$ cat config.mk
export PLATFORM = ihp-sg13g2
export DESIGN_NAME = fetch_ctrl
export DESIGN_NICKNAME = d
export VERILOG_FILES = /design/src/rtl/front_pkg.sv /design/src/rtl/fetch_npc_sel.sv /design/src/rtl/fetch_ctrl.sv
export SDC_FILE = /design/constraint.sdc
export NUM_CORES = 1
export LEC_CHECK = 0
export ABC_AREA = 1
export BUFFER_PORTS_ARGS = -buffer_cell sg13g2_buf_4
export CAP_MARGIN = 20
export CORE_MARGIN = 20
export CORE_UTILIZATION = 50
export CTS_CLUSTER_SIZE = 7
export DETAILED_ROUTE_END_ITERATION = 7
export PLACE_DENSITY = 0.82
export SETUP_SLACK_MARGIN = 0.3
export SYNTH_ARGS = -nofsm -noshare
export SYNTH_HDL_FRONTEND = slang
export SYNTH_SLANG_ARGS = --single-unit
$ cat constraint.sdc
create_clock -name cpu_clk -period 4.1 [get_ports cpu_clk]
set_input_delay 0.205 -clock cpu_clk [delete_from_list [all_inputs] [get_ports cpu_clk]]
set_output_delay 0.205 -clock cpu_clk [all_outputs]
set_load 0.01 [all_outputs]
$ cat src/rtl/front_pkg.sv
// Shared front-end types and constants for the fetch sequencer.
package front_pkg;

    localparam int unsigned FETCH_WIDTH = 2;
    localparam logic [31:0] RESET_PC    = 32'h1c00_0000;
    localparam logic [6:0]  ECODE_ADEF  = 7'h08;

    typedef enum logic [1:0] {
        IDLE,
        REQ,
        HOLD,
        WAIT
    } fetch_state_t;

    typedef logic [FETCH_WIDTH-1:0] slot_en_t;

    localparam slot_en_t SLOT0_ONLY = slot_en_t'(1);

    function automatic logic pc_misaligned(input logic [31:0] pc);
        return pc[1:0] != 2'b00;
    endfunction

    // Slot enables that follow from the address alone: slot1 would cross the
    // 8-byte fetch group, or the PC is misaligned and only carries the ADEF.
    function automatic slot_en_t pc_slot_base(input logic [31:0] pc);
        if (pc_misaligned(pc) || pc[2]) begin
            return SLOT0_ONLY;
        end
        return '1;
    endfunction

endpackage

$ cat src/rtl/fetch_npc_sel.sv
// Next-PC priority mux (flush > mispredict > predicted-taken > sequential)
// and final slot-enable generation for the current fetch PC.
module fetch_npc_sel
    import front_pkg::*;
(
    input  logic [31:0]            fetch_pc,
    input  logic [FETCH_WIDTH-1:0] slot_base,
    input  logic                   iuncache,
    input  logic [FETCH_WIDTH-1:0] pred_taken,
    input  logic [31:0]            pred_addr,
    input  logic                   flush,
    input  logic [31:0]            flush_pc,
    input  logic                   mispredict,
    input  logic [31:0]            mispredict_pc,
    output logic [FETCH_WIDTH-1:0] inst_en,
    output logic                   redirect,
    output logic [31:0]            redirect_pc,
    output logic [31:0]            accept_pc
);

    logic        pred_hit;
    logic [31:0] seq_pc;

    always_comb begin
        inst_en = slot_base;
        if (iuncache || pred_taken[0]) begin
            inst_en = slot_base & SLOT0_ONLY;
        end
    end

    // A prediction only redirects when it lands in a slot actually being fetched.
    assign pred_hit    = |(pred_taken & inst_en);
    assign seq_pc      = fetch_pc + ((inst_en == '1) ? 32'd8 : 32'd4);
    assign redirect    = flush | mispredict;
    assign redirect_pc = flush ? flush_pc : mispredict_pc;

    always_comb begin
        accept_pc = seq_pc;
        if (redirect) begin
            accept_pc = redirect_pc;
        end else if (pred_hit) begin
            accept_pc = pred_addr;
        end
    end

endmodule

$ cat src/rtl/fetch_ctrl.sv
// Front-end fetch sequencer: issues one icache request at a time, follows
// redirects in any state and drops responses that belong to a squashed PC.
module fetch_ctrl #(
    parameter logic [31:0] RESET_PC   = front_pkg::RESET_PC,
    parameter logic [6:0]  ECODE_ADEF = front_pkg::ECODE_ADEF
) (
    input  logic                              cpu_clk,
    input  logic                              cpu_rst,
    input  logic                              flush,
    input  logic [31:0]                       flush_pc,
    input  logic                              mispredict,
    input  logic [31:0]                       mispredict_pc,
    input  logic [front_pkg::FETCH_WIDTH-1:0] pred_taken,
    input  logic [31:0]                       pred_addr,
    input  logic                              iuncache,
    input  logic                              buffer_full,
    input  logic                              icache_ready,
    input  logic                              icache_rvalid,
    output logic                              fetch_req,
    output logic [31:0]                       fetch_pc,
    output logic [front_pkg::FETCH_WIDTH-1:0] inst_en,
    output logic                              is_exception,
    output logic [6:0]                        exception_cause,
    output logic                              resp_valid,
    output logic                              if_valid
);

    import front_pkg::*;

    fetch_state_t         state;
    logic [31:0]          next_pc_q;
    logic                 stale;
    logic [FETCH_WIDTH-1:0] slot_base;
    logic                 redirect;
    logic [31:0]          redirect_pc;
    logic [31:0]          accept_pc;
    logic [31:0]          pc_d;

    fetch_npc_sel u_npc_sel (
        .fetch_pc      (fetch_pc),
        .slot_base     (slot_base),
        .iuncache      (iuncache),
        .pred_taken    (pred_taken),
        .pred_addr     (pred_addr),
        .flush         (flush),
        .flush_pc      (flush_pc),
        .mispredict    (mispredict),
        .mispredict_pc (mispredict_pc),
        .inst_en       (inst_en),
        .redirect      (redirect),
        .redirect_pc   (redirect_pc),
        .accept_pc     (accept_pc)
    );

    // A redirecting cycle never hands the old PC to the icache.
    assign fetch_req  = (state == REQ) && !buffer_full && !redirect;
    assign if_valid   = fetch_req && icache_ready;
    assign resp_valid = (state == WAIT) && icache_rvalid && !stale && !redirect;

    // fetch_pc holds the in-flight PC during WAIT; the successor waits in
    // next_pc_q so the address-derived attributes can be registered with it.
    always_comb begin
        pc_d = fetch_pc;
        if (redirect) begin
            pc_d = redirect_pc;
        end else if ((state == WAIT) && icache_rvalid) begin
            pc_d = next_pc_q;
        end
    end

    always_ff @(posedge cpu_clk or posedge cpu_rst) begin
        if (cpu_rst) begin
            state           <= IDLE;
            fetch_pc        <= RESET_PC;
            next_pc_q       <= RESET_PC;
            stale           <= 1'b0;
            slot_base       <= '0;
            is_exception    <= 1'b0;
            exception_cause <= '0;
        end else begin
            fetch_pc        <= pc_d;
            slot_base       <= pc_slot_base(pc_d);
            is_exception    <= pc_misaligned(pc_d);
            exception_cause <= pc_misaligned(pc_d) ? ECODE_ADEF : '0;

            case (state)
                IDLE: begin
                    state <= REQ;
                end
                REQ: begin
                    if (redirect) begin
                        state <= REQ;
                    end else if (buffer_full) begin
                        state <= HOLD;
                    end else if (if_valid) begin
                        next_pc_q <= accept_pc;
                        state     <= WAIT;
                    end
                end
                HOLD: begin
                    if (redirect || !buffer_full) begin
                        state <= REQ;
                    end
                end
                WAIT: begin
                    if (redirect) begin
                        next_pc_q <= redirect_pc;
                        stale     <= !icache_rvalid;
                        state     <= icache_rvalid ? REQ : WAIT;
                    end else if (icache_rvalid) begin
                        stale <= 1'b0;
                        state <= REQ;
                    end
                end
                default: begin
                    state <= IDLE;
                end
            endcase
        end
    end

endmodule
==> impl_table.tex <==
\begin{tabular}{lr}
\hline
Metric & Value \\
\hline
\multicolumn{2}{l}{\textbf{Drt}} \\
\quad Routed length on Metal4 & 711 µm \\
\quad Routed wire per std cell & 25.8 µm \\
\quad Max layer used & Metal4 \\
\quad Routed Antenna Nets & 0 \\
\quad Iteration-0 DRC count of the detailed router & 246 \\
\quad Routed wl Metal3 & 8790 µm \\
\quad WL Metal2 & 11400 µm \\
\quad DRC viols & 0 \\
\quad Mean number of vias per cell & 5.92 \\
\quad TritonRoute pass-1 iters & 4 \\
\quad Total length of routed wires & 20900 µm \\
\quad Total via count after detailed routing & 4801 \\
\multicolumn{2}{l}{\textbf{Synth}} \\
\quad Flip-flop and latch count after synthesis & 70 \\
\quad Mean area per synthesized cell & 13.2 µm² \\
\quad Compound-cell area share of the yosys netlist & 16.1\% \\
\quad Area of the mapped netlist & 0.00819 mm² \\
\quad Post-synthesis share of cell area spent on xor and xnor gates & 1.95\% \\
\quad Top cell type's share of synthesized area & 41.9\% \\
\quad Fraction of the mapped netlist area in simple logic gates & 29.6\% \\
\quad Main area contributors after synthesis & dfrbpq\_1 (42\%), nand2\_1 (10\%), o21ai\_1 (9.0\%) \\
\quad Most common flop cell mapped by yosys & dfrbpq\_1 \\
\quad Distinct cell type count of the synthesized netlist & 28 \\
\quad Sequential-to-total area share from yosys stat & 41.9\% \\
\quad Count of warnings emitted by yosys & 1 \\
\quad Top-count cell post-synth & nand2\_1 \\
\quad List of most frequent post-synthesis cells & nand2\_1 (116), o21ai\_1 (81), dfrbpq\_1 (70) \\
\quad Largest family of logic cells by synthesized area & simple AND/OR/NAND/NOR gates \\
\quad Multiplexer area fraction after synthesis & 3.10\% \\
\quad Leading area contributor after synthesis & dfrbpq\_1 \\
\quad Number of instances in the synthesized netlist & 619 \\
\multicolumn{2}{l}{\textbf{Finish}} \\
\quad Final net count & 909 \\
\quad Area used by multi-input combinational logic & 0.00415 mm² \\
\quad Layout cell share with drive strength beyond 1 & 21.7\% \\
\quad Flip-flop and latch area & 0.00343 mm² \\
\quad Layout filler cell count & 793 \\
\quad Post-Layout Cell Count & 811 \\
\quad Area delta synth->final & 32.8\% \\
\quad Antenna diode count & 0 \\
\multicolumn{2}{l}{\textbf{STA}} \\
\quad Pins over their fanout limit & 1 \\
\quad Clk\_skew & 5.03 ps \\
\quad Max Freq & 420 MHz \\
\quad Final critical-path share of the clock period & 58.1\% \\
\quad Worst slew margin relative to its limit & 87.2\% \\
\quad Setup repair after global routing missed its margin & no \\
\quad Shortest clock period the worst path allows after layout & 2380 ps \\
\quad Slew at the pin with the worst max-slew slack & 321 ps \\
\quad Final number of setup-violating endpoints & 0 \\
\quad Count of endpoints failing hold in the final timing report & 0 \\
\quad Final TNS setup & 0 ps \\
\quad Number of slew-limit violations in the final report & 0 \\
\multicolumn{2}{l}{\textbf{Worst setup path}} \\
\quad Highest-delay cell along the critical path & nor3\_2 \\
\quad Category of the worst setup path launch point & flip-flop \\
\quad Critical-path maximum fanout & 7 \\
\quad Nature of the critical path endpoint & flip-flop \\
\quad Cell-by-cell trace of the critical path & nand3\_1 > nand2\_2 > nand4\_1 > nor3\_2 > nand4\_1 > nor3\_2 > nand4\_1 > nor3\_2 > nand2\_2 > nor3\_2 > nand3\_1 > nand3\_1 > nand2\_2 > nand2\_2 > nand2\_2 \\
\quad Most used cell, CP & nand2\_2 \\
\quad Data required time at the worst endpoint & 4320 ps \\
\quad Setup CP Type & flip-flop to flip-flop \\
\quad Max incr delay on CP & 230 ps \\
\quad Crit path arrival time & 2600 ps \\
\multicolumn{2}{l}{\textbf{CTS}} \\
\quad Setup Buffers After CTS & 0 \\
\quad CTS resizes & 0 \\
\quad Number of CTS-inserted buffers & 17 \\
\quad CTS tree & built \\
\quad Hold Buf Count CTS & 0 \\
\quad H-tree depth & 4 \\
\quad Library cell used as clock root buffer & buf\_4 \\
\quad Later-pin clock latency in the skew report & 330 ps \\
\quad Maximum number of buffers from clock root to sink & 2 \\
\quad CTS sink count & 70 \\
\quad Clk slew on worst S/H paths & 30 ps \\
\multicolumn{2}{l}{\textbf{Outcome}} \\
\quad Violated checks & max-fanout violations \\
\quad Run status & finished with violations \\
\multicolumn{2}{l}{\textbf{Floorplan}} \\
\quad Placement row count & 33 \\
\quad Initial cell density of the core & 51.4\% \\
\quad Count of pins on the block boundary & 151 \\
\quad Tapcell Cnt & 0 \\
\quad Die boundary width & 168 µm \\
\quad Die Span Y & 168 µm \\
\quad Total core area & 0.0159 mm² \\
\quad Area of the die & 0.0282 mm² \\
\multicolumn{2}{l}{\textbf{Min path}} \\
\quad Type of the tightest min-delay check & input pin to flip-flop \\
\multicolumn{2}{l}{\textbf{Global routing}} \\
\quad Number of global-route vias before repair & 4845 \\
\quad Total routing resource utilization after global routing & 10.1\% \\
\quad Largest net degree at the start of global routing & 17 \\
\quad Antenna violations before repair & 0 \\
\quad Global-route wire length before repair & 32600 µm \\
\quad Total overflow reported by the global router & 0 \\
\multicolumn{2}{l}{\textbf{Place}} \\
\quad GPL Wtd Cong & 0.569 \\
\quad Port Buffers & 144 \\
\quad Post-placement cell count & 784 \\
\quad HPWL after DPL & 17300 µm \\
\multicolumn{2}{l}{\textbf{Power and ir drop}} \\
\quad Worst IR Drop VDD & 3.80 mV \\
\quad Power density cells & 202 mW/mm² \\
\quad Static power due to leakage & 0.393 µW \\
\multicolumn{2}{l}{\textbf{Job}} \\
\quad \# Max-Cap Violations & 0 \\
\hline
\end{tabular}
## path summary, 6_finish.rpt
check,startpoint,to,slack (ps),cells past startpoint
worst max-delay path,slot_base[0],next_pc_q[29],1720,15
worst min-delay path,buffer_full,state[0],40,2
worst max register to register,slot_base[0],next_pc_q[29],1720,15
worst min register to register,next_pc_q[0],next_pc_q[0],290,2
max in group asynchronous,cpu_rst,next_pc_q[21],3210,5
min in group asynchronous,cpu_rst,next_pc_q[7],150,2
## flip-flops by register name (all words and copies together), names as in the netlist
| signal | cells |
|---|---|
| fetch_pc | 32 |
| next_pc_q | 32 |
| slot_base | 2 |
| state | 2 |
| exception_cause | 1 |
| stale | 1 |
## where the power goes
group	switching [µW]	internal, µW	total [µW]
Combinational	218	225	443
Clock	198	301	499
Sequential	84.2	1170	1250
Total	500	1690	2190
## through the flow
stage | total power, µW | cell area (µm²) | utilization, % | hold slack, ps | setup WS [ps]
2_1_floorplan | 1500 | 8220 | - | 266 | 2090
4_1_cts | 2190 | 10900 | 68.3 | 24.6 | 1760
3_3_place_gp | 1670 | 10400 | 65.5 | 275 | 1770
6_report | 2190 | 10900 | 68.3 | 36.3 | 1720
5_1_grt | 2290 | 10900 | 68.3 | 7.95 | 1510
3_5_place_dp | 1700 | 10400 | 65.5 | 281 | 1660
## cells in the final DEF (no fill, tap or decap)
cell type	count
mux2_1	14
nand4_1	5
dfrbpq_1	70
and2_1	4
nor2_1	36
nand3_1	46
a21oi_1	42
inv_1	62
nor2b_1	3
buf_8	16
nor3_1	4
o21ai_1	81
nand2b_2	1
nand2_2	8
tiehi	1
tielo	6
nand2_1	116
buf_1	58
a22oi_1	4
a21o_1	8
buf_4	145
a221oi_1	4
xnor2_1	8
nor3_2	5
nand2b_1	57
nor2_2	1
xor2_1	3
and3_1	2
or2_1	1
## critical path: cells and delay by family (launching register included)
| kind | cells | cell delay (ps) |
|---|---|---|
| flip-flops | 1 | 200 |
| AND/OR/NAND/NOR | 15 | 2080 |
## logic make-up (layout without fill, tap and decap cells)
| family | count (synthesis) | after routing |
|---|---|---|
| AO/OA/AOI/OAI | 139 | 139 |
| buffers and inverters | 94 | 281 |
| AND/OR/NAND/NOR | 289 | 289 |
| other | 2 | 7 |
| multiplexers | 14 | 14 |
| XOR/XNOR | 11 | 11 |
| flip-flops | 70 | 70 |
## cell type report
cell class | count | share of cell area (%)
clock buffers | 17 | 3.60
inverters | 52 | 2.60
clock inverters | 10 | 0.501
repair buffers | 202 | 23.1
tie cells | 7 | 0.467
flip-flops and latches | 70 | 31.5
multi-input cells | 453 | 38.2
## per-layer routing
layer | vias to the layer above | global-route usage [%]
Metal2 | 2213 | 26.7
Metal3 | 135 | 15.1
Metal4 | 0 | 0
Metal1 | 2453 | -
Metal5 | - | 0
No activity file was read; power rests on OpenSTA's default activity.
